$ cat src/rtl/risc8_fetch.sv
// risc8_fetch: instruction fetch unit with two-word assembler
// and a 2-entry instruction FIFO feeding the decoder.
module risc8_fetch #(
   parameter int unsigned        PC_BITS      = 16,
   parameter logic [PC_BITS-1:0] RESET_VECTOR = '0
) (
   input  logic               clk,
   input  logic               reset,
   output logic [PC_BITS-1:0] pmem_addr,
   output logic               pmem_re,
   input  logic [15:0]        pmem_rdata,
   output logic               out_valid,
   input  logic               out_ready,
   output logic [15:0]        opcode,
   output logic [15:0]        opcode2,
   output logic               two_word,
   output logic [PC_BITS-1:0] pc,
   output logic [PC_BITS-1:0] pc_next,
   input  logic               redirect_valid,
   input  logic [PC_BITS-1:0] redirect_addr
);

   localparam logic [PC_BITS-1:0] ONE = {{(PC_BITS-1){1'b0}}, 1'b1};
   localparam logic [PC_BITS-1:0] TWO = {{(PC_BITS-2){1'b0}}, 2'b10};

   typedef enum logic {W1, W2} asm_e;

   typedef struct packed {
      logic [15:0]        op;
      logic [15:0]        op2;
      logic               tw;
      logic [PC_BITS-1:0] pc;
   } entry_t;

   entry_t             fifo_q [2];
   entry_t             fifo_d [2];
   logic               rd_ptr_q, rd_ptr_d;
   logic               wr_ptr_q, wr_ptr_d;
   logic [1:0]         count_q, count_d;
   asm_e               state_q, state_d;
   logic               pend_q, pend_d;
   logic [PC_BITS-1:0] pend_pc_q, pend_pc_d;
   logic [PC_BITS-1:0] fetch_addr_q, fetch_addr_d;
   logic [PC_BITS-1:0] lat_pc_q, lat_pc_d;
   logic [15:0]        lat_op_q, lat_op_d;

   logic               pop;
   logic               push;
   logic               inflight;
   logic               issue;
   logic [2:0]         occ;
   entry_t             new_e;
   entry_t             head;

   function automatic logic is_two(input logic [15:0] w);
      logic lds_sts;
      logic jmp_call;
      lds_sts  = (w[15:9] == 7'b1001000 || w[15:9] == 7'b1001001)
                 && w[3:0] == 4'b0000;
      jmp_call = (w[15:9] == 7'b1001010) && (w[3:2] == 2'b11);
      return lds_sts || jmp_call;
   endfunction

   // Present the FIFO head; fields read as zero when nothing is valid
   always_comb begin
      head      = fifo_q[rd_ptr_q];
      out_valid = !reset && (count_q != 2'd0);
      opcode    = '0;
      opcode2   = '0;
      two_word  = 1'b0;
      pc        = '0;
      pc_next   = '0;
      if (out_valid) begin
         opcode   = head.op;
         opcode2  = head.op2;
         two_word = head.tw;
         pc       = head.pc;
         pc_next  = head.pc + (head.tw ? TWO : ONE);
      end
   end

   // Assembler FSM, FIFO bookkeeping, read issue and redirect handling
   always_comb begin
      fifo_d       = fifo_q;
      rd_ptr_d     = rd_ptr_q;
      wr_ptr_d     = wr_ptr_q;
      state_d      = state_q;
      pend_d       = 1'b0;
      pend_pc_d    = pend_pc_q;
      fetch_addr_d = fetch_addr_q;
      lat_pc_d     = lat_pc_q;
      lat_op_d     = lat_op_q;
      push         = 1'b0;
      new_e        = '0;
      pmem_re      = 1'b0;
      pmem_addr    = fetch_addr_q;

      pop      = out_valid && out_ready;
      inflight = pend_q || (state_q == W2);
      occ      = {1'b0, count_q} + {2'b00, inflight} - {2'b00, pop};
      issue    = !reset && (occ < 3'd2);

      if (pend_q) begin
         if (state_q == W2) begin
            new_e.op  = lat_op_q;
            new_e.op2 = pmem_rdata;
            new_e.tw  = 1'b1;
            new_e.pc  = lat_pc_q;
            push      = 1'b1;
            state_d   = W1;
         end else if (is_two(pmem_rdata)) begin
            lat_op_d = pmem_rdata;
            lat_pc_d = pend_pc_q;
            state_d  = W2;
         end else begin
            new_e.op  = pmem_rdata;
            new_e.op2 = 16'h0000;
            new_e.tw  = 1'b0;
            new_e.pc  = pend_pc_q;
            push      = 1'b1;
         end
      end

      if (pop) rd_ptr_d = ~rd_ptr_q;
      if (push) begin
         fifo_d[wr_ptr_q] = new_e;
         wr_ptr_d         = ~wr_ptr_q;
      end
      count_d = count_q + {1'b0, push} - {1'b0, pop};

      if (issue) begin
         pmem_re      = 1'b1;
         pend_d       = 1'b1;
         pend_pc_d    = fetch_addr_q;
         fetch_addr_d = fetch_addr_q + ONE;
      end

      // A redirect flushes everything, including the word returning now
      if (redirect_valid && !reset) begin
         state_d      = W1;
         count_d      = 2'd0;
         rd_ptr_d     = 1'b0;
         wr_ptr_d     = 1'b0;
         pmem_re      = 1'b1;
         pmem_addr    = redirect_addr;
         pend_d       = 1'b1;
         pend_pc_d    = redirect_addr;
         fetch_addr_d = redirect_addr + ONE;
      end
   end

   // State registers with synchronous reset
   always_ff @(posedge clk) begin
      if (reset) begin
         fifo_q[0]    <= '0;
         fifo_q[1]    <= '0;
         rd_ptr_q     <= 1'b0;
         wr_ptr_q     <= 1'b0;
         count_q      <= 2'd0;
         state_q      <= W1;
         pend_q       <= 1'b0;
         pend_pc_q    <= '0;
         fetch_addr_q <= RESET_VECTOR;
         lat_pc_q     <= '0;
         lat_op_q     <= '0;
      end else begin
         fifo_q       <= fifo_d;
         rd_ptr_q     <= rd_ptr_d;
         wr_ptr_q     <= wr_ptr_d;
         count_q      <= count_d;
         state_q      <= state_d;
         pend_q       <= pend_d;
         pend_pc_q    <= pend_pc_d;
         fetch_addr_q <= fetch_addr_d;
         lat_pc_q     <= lat_pc_d;
         lat_op_q     <= lat_op_d;
      end
   end

endmodule

$ cat config.mk
export PLATFORM = asap7
export DESIGN_NAME = risc8_fetch
export DESIGN_NICKNAME = d
export VERILOG_FILES = /design/src/rtl/risc8_fetch.sv
export SDC_FILE = /design/constraint.sdc
export NUM_CORES = 1
export LEC_CHECK = 0
export ABC_AREA = 1
export BUFFER_PORTS_ARGS = -buffer_cell BUFx2_ASAP7_75t_R
export CORE_ASPECT_RATIO = 0.5
export CORE_MARGIN = 1.2
export CORE_UTILIZATION = 32
export CORNER = BC
export CTS_CLUSTER_DIAMETER = 10
export DETAILED_ROUTE_END_ITERATION = 10
export MAX_ROUTING_LAYER = M5
export PLACE_DENSITY_LB_ADDON = 0.1
export SLEW_MARGIN = 0
export SYNTH_ARGS = -nofsm -noshare
export SYNTH_HDL_FRONTEND = slang
export SYNTH_SLANG_ARGS = --single-unit
export TNS_END_PERCENT = 50
$ cat constraint.sdc
# times in ps, capacitances in fF
create_clock -name clk -period 265 [get_ports clk]
set_input_delay 0 -clock clk [delete_from_list [all_inputs] [get_ports clk]]
set_output_delay 0 -clock clk [all_outputs]
set_load 0.5 [all_outputs]
After elaboration in Yosys (flattened, before gate mapping). Cells that the tools add are included.

ROM bits: 0. Logic and storage cells: 80. Output and inout port bits: 83. Bits in latches: 0. Flip-flop bits (word level): 168. Memories kept: 0. Bits in writable memories: 0.

Muxes and demuxes: 27. Divide/modulo/power cells: 0. Order comparisons: 4. Add/sub/neg operators: 7. Bitwise operators: 5. Shift operators: 0. Multipliers: 0. Reductions and logical operators: 16. Equality and inequality tests: 4.

Operator list (count): 49-bit 2-to-1 mux (7); 16-bit 2-to-1 mux (9); 98-bit bitwise mux (1); 49-bit demux with 1-bit select (1); 16-bit by 1-bit adder with 16-bit output, second input constant (2); 7-bit equality test, second input constant (3); 16-bit by 2-bit adder with 16-bit output (1); 1-bit 2-to-1 mux (8); 1-bit logical AND (7); 2-bit greater-or-equal comparator, second input constant (2); 4-bit logical NOT (1); 1-bit inverter with 2-bit output (2); 2-bit nonzero test (2); 2-bit by 1-bit adder with 3-bit output (1); 1-bit logical OR (3); 3-bit by 2-bit less-than comparator with 1-bit output, second input constant (1); 1-bit inverter (3); 3-bit AND reduction (1); 3-bit by 1-bit subtractor with 3-bit output (1); 2-bit by 1-bit adder with 2-bit output (1); 2-bit equality test, second input constant (1); 2-bit by 1-bit less-than comparator with 1-bit output, second input constant (1); 2-bit 2-to-1 mux (1); 2-bit OR reduction (1); 2 further kinds (2).

Longest topological paths before layout.
Depth in word-level cells: 9. Gate-level depth with buffers: 11. Depth with buffers taken out: 11.

Least setup slack after synthesis. No wires, ideal clock.

Kind: register -> register. Start point: reg count_q[0]. End point: reg fetch_addr_q[11]. Data required time: 249.9 ps. Setup slack: 35.0 ps. Data arrival time: 215.0 ps. Cell stages (with the launch flop): 10. Period minus slack after synthesis: 230.0 ps. Library setup time: 15.1 ps. Buffers on the path: 1. Path through: DFFHQNx1 -> INVx1 -> OA21x2 -> AND2x2 -> AOI21x1 -> NAND2x1 -> INVx1 -> BUFx2 -> NOR3x1 -> OA21x2.

Word-level cells in the longest chain between the ends: 7. Elaborated cells on any way between the ends: 8. Classes of those cells: add/sub (2); order compare (1); reduce/logical (5).

RTL lines: start, declared (RTL line 39) `logic [1:0] count_q, count_d;`; start signal, assigned (RTL line 170) `count_q <= count_d;`; parallel branches: the longest is 3 deep, another holds 2-bit by 1-bit adder with 3-bit output; 3-bit by 1-bit subtractor with 3-bit output * (RTL line 100) `occ = {1'b0, count_q} + {2'b00, inflight} - {2'b00, pop};`; 3-bit by 2-bit less-than comparator with 1-bit output * (RTL line 101) `issue = !reset && (occ < 3'd2);`; 1-bit logical AND * (RTL line 101); 2-bit nonzero test (no source line) *; end signal, assigned (RTL line 174) `fetch_addr_q <= fetch_addr_d;`; end, declared (RTL line 43) `logic [PC_BITS-1:0] fetch_addr_q, fetch_addr_d;`.

Mark *: on every way between the ends. A chain may end at the register's enable or synchronous reset.

Final worst setup path.
Start point: reg rd_ptr_q. End point: out pc_next[5].

Word-level cells in the longest chain between the ends: 7.

RTL lines: start, declared (RTL line 37) `logic rd_ptr_q, rd_ptr_d;`; start signal, assigned (RTL line 168) `rd_ptr_q <= rd_ptr_d;`; 1-bit inverter with 2-bit output (implied by the code) * (RTL line 66) `head = fifo_q[rd_ptr_q];`; 49-bit 2-to-1 mux (implied by the code) * (3 in series) (RTL line 66); 2-bit 2-to-1 mux (RTL line 78) `pc_next = head.pc + (head.tw ? TWO : ONE);`; 16-bit by 2-bit adder with 16-bit output * (RTL line 78); 16-bit 2-to-1 mux * (RTL line 73) `if (out_valid) begin`; end, declared (RTL line 18) `output logic [PC_BITS-1:0] pc_next,`.

Mark *: on every way between the ends. The rest lies on a longest branch, timed or not. The select of a mux whose other input is x is not followed.

==> flow_summary.json <==
{
  "firstDrtPassIters": 3,
  "dieArea_um2": 535,
  "synthCells": 1123,
  "crit_family": "simple AND/OR/NAND/NOR gates",
  "fp.coreArea_um2": 416,
  "rows": 53,
  "crit_type": "reg -> out",
  "rsz0062_at_grt": "yes",
  "max_slew.worst_pin.slew_ps": 192,
  "antenna_left": 0,
  "h-tree-depth": 4,
  "fillers": 2161,
  "layout-drive-gt1-share_pct": 39.1,
  "via_per_inst": 6.84,
  "antenna_cells": 0,
  "min_from": "pmem_rdata[13]",
  "cpPeakStageDelay_ps": 54,
  "status": "finished with violations",
  "cts_made_buffers": 17,
  "synthArstFlopShare_pct": 0,
  "reg2reg_from": "count_q[1]$_SDFF_PP0_",
  "drtIter0Drc": 152,
  "die_w_um": 31.5,
  "fin_skew_ps": 6.19,
  "peakVddDrop_mv": 7.55,
  "drv_cap": 0,
  "setup_ws_ps": -20.2,
  "avgSynthCellArea_um2": 0.121,
  "cts_tree": "built",
  "ys_warn_count": 1,
  "start_kind": "flip-flop",
  "finalSetupViolations": 12,
  "place_congestion": 0.595,
  "seqCellArea_um2": 49.0,
  "grt_max_degree": 76,
  "cpMaxStageDelayCell": "DFFHQNx2",
  "hold_path_class": "in -> reg",
  "finalWirelength_um": 3460,
  "vias": 10400,
  "finalPower_mw": 2.99,
  "yosysSeqAreaShare_pct": 36.0,
  "finalCritPeriodShare_pct": 108,
  "multi_input_area_um2": 75.1,
  "syn_to_final_growth_pct": 23.9,
  "synth_cell_types": 30,
  "synth_top_cells_by_area": "DFFHQNx1 36%, OA21x2 8.3%, AOI21x1 7.9%",
  "slew_headroom_pct": 40.0,
  "maxSlewViolCount": 0,
  "root_buffer": "BUFx8",
  "drcViolationCount": 0,
  "synth_area_um2": 136,
  "synth.top_cell.area_share_pct": 36.0,
  "gr-total-overflow": 0,
  "placement.io_buffers": 118,
  "critPathRequiredTime_ps": 265,
  "synth_fp_nets": 1159,
  "setup.worst_path.start": "rd_ptr_q$_SDFFE_PP0P_",
  "synth-main-ff-cell": "DFFHQNx1",
  "fmax_mhz": 3510,
  "pwr_density_cell_nw_per_um2": 17700,
  "hold_violations": 0,
  "utilization_pct": 40.5,
  "nNetsFinal": 1405,
  "hold-worst-slack_ps": 0.719,
  "path_clk_slew_ps": 13,
  "power.leakage_nw": 109,
  "path_cells": "BUFx6f -> AND2x4 -> AOI21x1 -> NAND2x2 -> NOR2x1 -> NAND2x1 -> NOR2x1 -> BUFx3 -> AND3x1 -> AO21x1 -> BUFx3",
  "wl_per_cell_um": 2.29,
  "die-height_um": 17.0,
  "worst_ep_arrival_time_ps": 285,
  "dpl.hpwl_um": 2350,
  "yosysTopAreaCell": "DFFHQNx1",
  "ys_seq_elements": 168,
  "violations": "negative setup slack",
  "clk_latency_ps": 61,
  "grt_use_total_pct": 10.3,
  "start_util_pct": 32.7,
  "io_pins": 119,
  "fin_setup_tns_ps": -153,
  "grt_pass1_vias": 9811,
  "clock-sinks": 168,
  "crit_buf_inv": 3,
  "cp_max_fo": 6,
  "cts_buffer_depth": 2,
  "grt_pass1_wl_um": 5320,
  "end_kind": "primary output",
  "period_minus_slack_ps": 285
}
==> sequential cells by signal, indices dropped and copies added (netlist names), 2 cells and up <==
register      flops
count_q           2
lat_pc_q         16
fifo_q           98
lat_op_q         16
pend_pc_q        16
fetch_addr_q     16
==> stage by stage <==
stage	setup WS [ps]	std cells	area, um2
6_report	-20.2	1515	168
5_1_grt	-31.9	1515	168
4_1_cts	-23.6	1512	168
3_5_place_dp	17.1	1326	146
3_3_place_gp	20.4	1326	146
2_1_floorplan	35.0	1123	136
==> cells in the mapped netlist, types with 4 or more instances <==
cell      count
INVx1       140
AOI211x1      4
AOI21x1      92
AOI22x1      29
NOR3x1        4
AO21x1      121
NAND2x1      84
OA21x2      111
OA211x2       7
NOR2x1       91
DFFHQNx1    168
AND3x1       63
BUFx3        13
AND2x2       33
XOR2x2        9
BUFx2        68
OR2x2         6
NAND3x1      14
AO32x1        4
OAI21x1      45
==> power breakdown <==
group | total [mW] | switching [mW] | internal, mW | leakage (nW)
Combinational | 0.611 | 0.329 | 0.282 | 74.2
Clock | 1.26 | 0.479 | 0.783 | 7.83
Sequential | 1.11 | 0.0485 | 1.07 | 27.4
==> area by class of cell <==
cell class,count,share of cell area (%)
Tap cell,133,2.30
Inverter,143,3.81
Clock buffer,22,4.09
Sequential cell,168,29.1
Timing Repair Buffer,311,14.8
Multi-Input combinational cell,728,44.6
Clock inverter,10,1.25
==> per-layer routing <==
layer  global-route usage, %  wire length [um]  vias up
M1                         -                 -     4195
M2                      20.6              1690     5668
M3                      14.0              1480      386
M4                      1.70               167      109
M5                      2.41               129        0
M6                         -                 0        0
M7                         -                 0        -
==> tightest hold or removal path, delay by kind of cell <==
kind	cells	cell delay, ps
buf+inv	4	51
compound gates	1	15
simple gates	1	11
==> cell usage in the layout (no fill, tap or decap), types with 29 or more instances in the layout <==
cell and instances:
BUFx2 238, DFFHQNx1 167, INVx1 136, AO21x1 115, OA21x2 111, AOI21x1 92
NOR2x1 89, NAND2x1 80, AND3x1 63, BUFx3 54, OAI21x1 45, AND2x2 30
AOI22x1 29
==> path summary, 6_finish.rpt <==
kind / slack [ps] / end / depth (start not counted)
worst min-delay path: 0.7 / fifo_q[79]$_SDFFE_PP0P_ / 6
worst min register to register: 35 / fifo_q[58]$_SDFFE_PP0P_ / 1
worst max-delay path: -20 / pc_next[5] / 11
worst max register to register: 22 / fetch_addr_q[15]$_SDFFE_PP0P_ / 11
==> kinds of logic (layout without fill, tap and decap cells) <==
logic type / count (synthesis) / count (layout) / share of synthesized area (%)
AND/OR/NAND/NOR: 304 / 304 / 20.8
XOR/XNOR: 11 / 11 / 1.30
buffers and inverters: 227 / 486 / 9.44
AO/OA/AOI/OAI: 413 / 413 / 32.5
flip-flops: 168 / 168 / 36.0
==> timing repair <==
| action | 4_1_cts | 5_1_grt |
|---|---|---|
| endpoints found under the setup margin | 17 | 28 |
| pin swaps | 23 | 9 |
| gates resized for setup | 37 | 12 |
| setup buffers | 22 | 3 |
| hold buffers | 132 | 0 |
| endpoints found under the hold margin | 111 | 0 |
No activity file was read; power rests on OpenSTA's default activity.
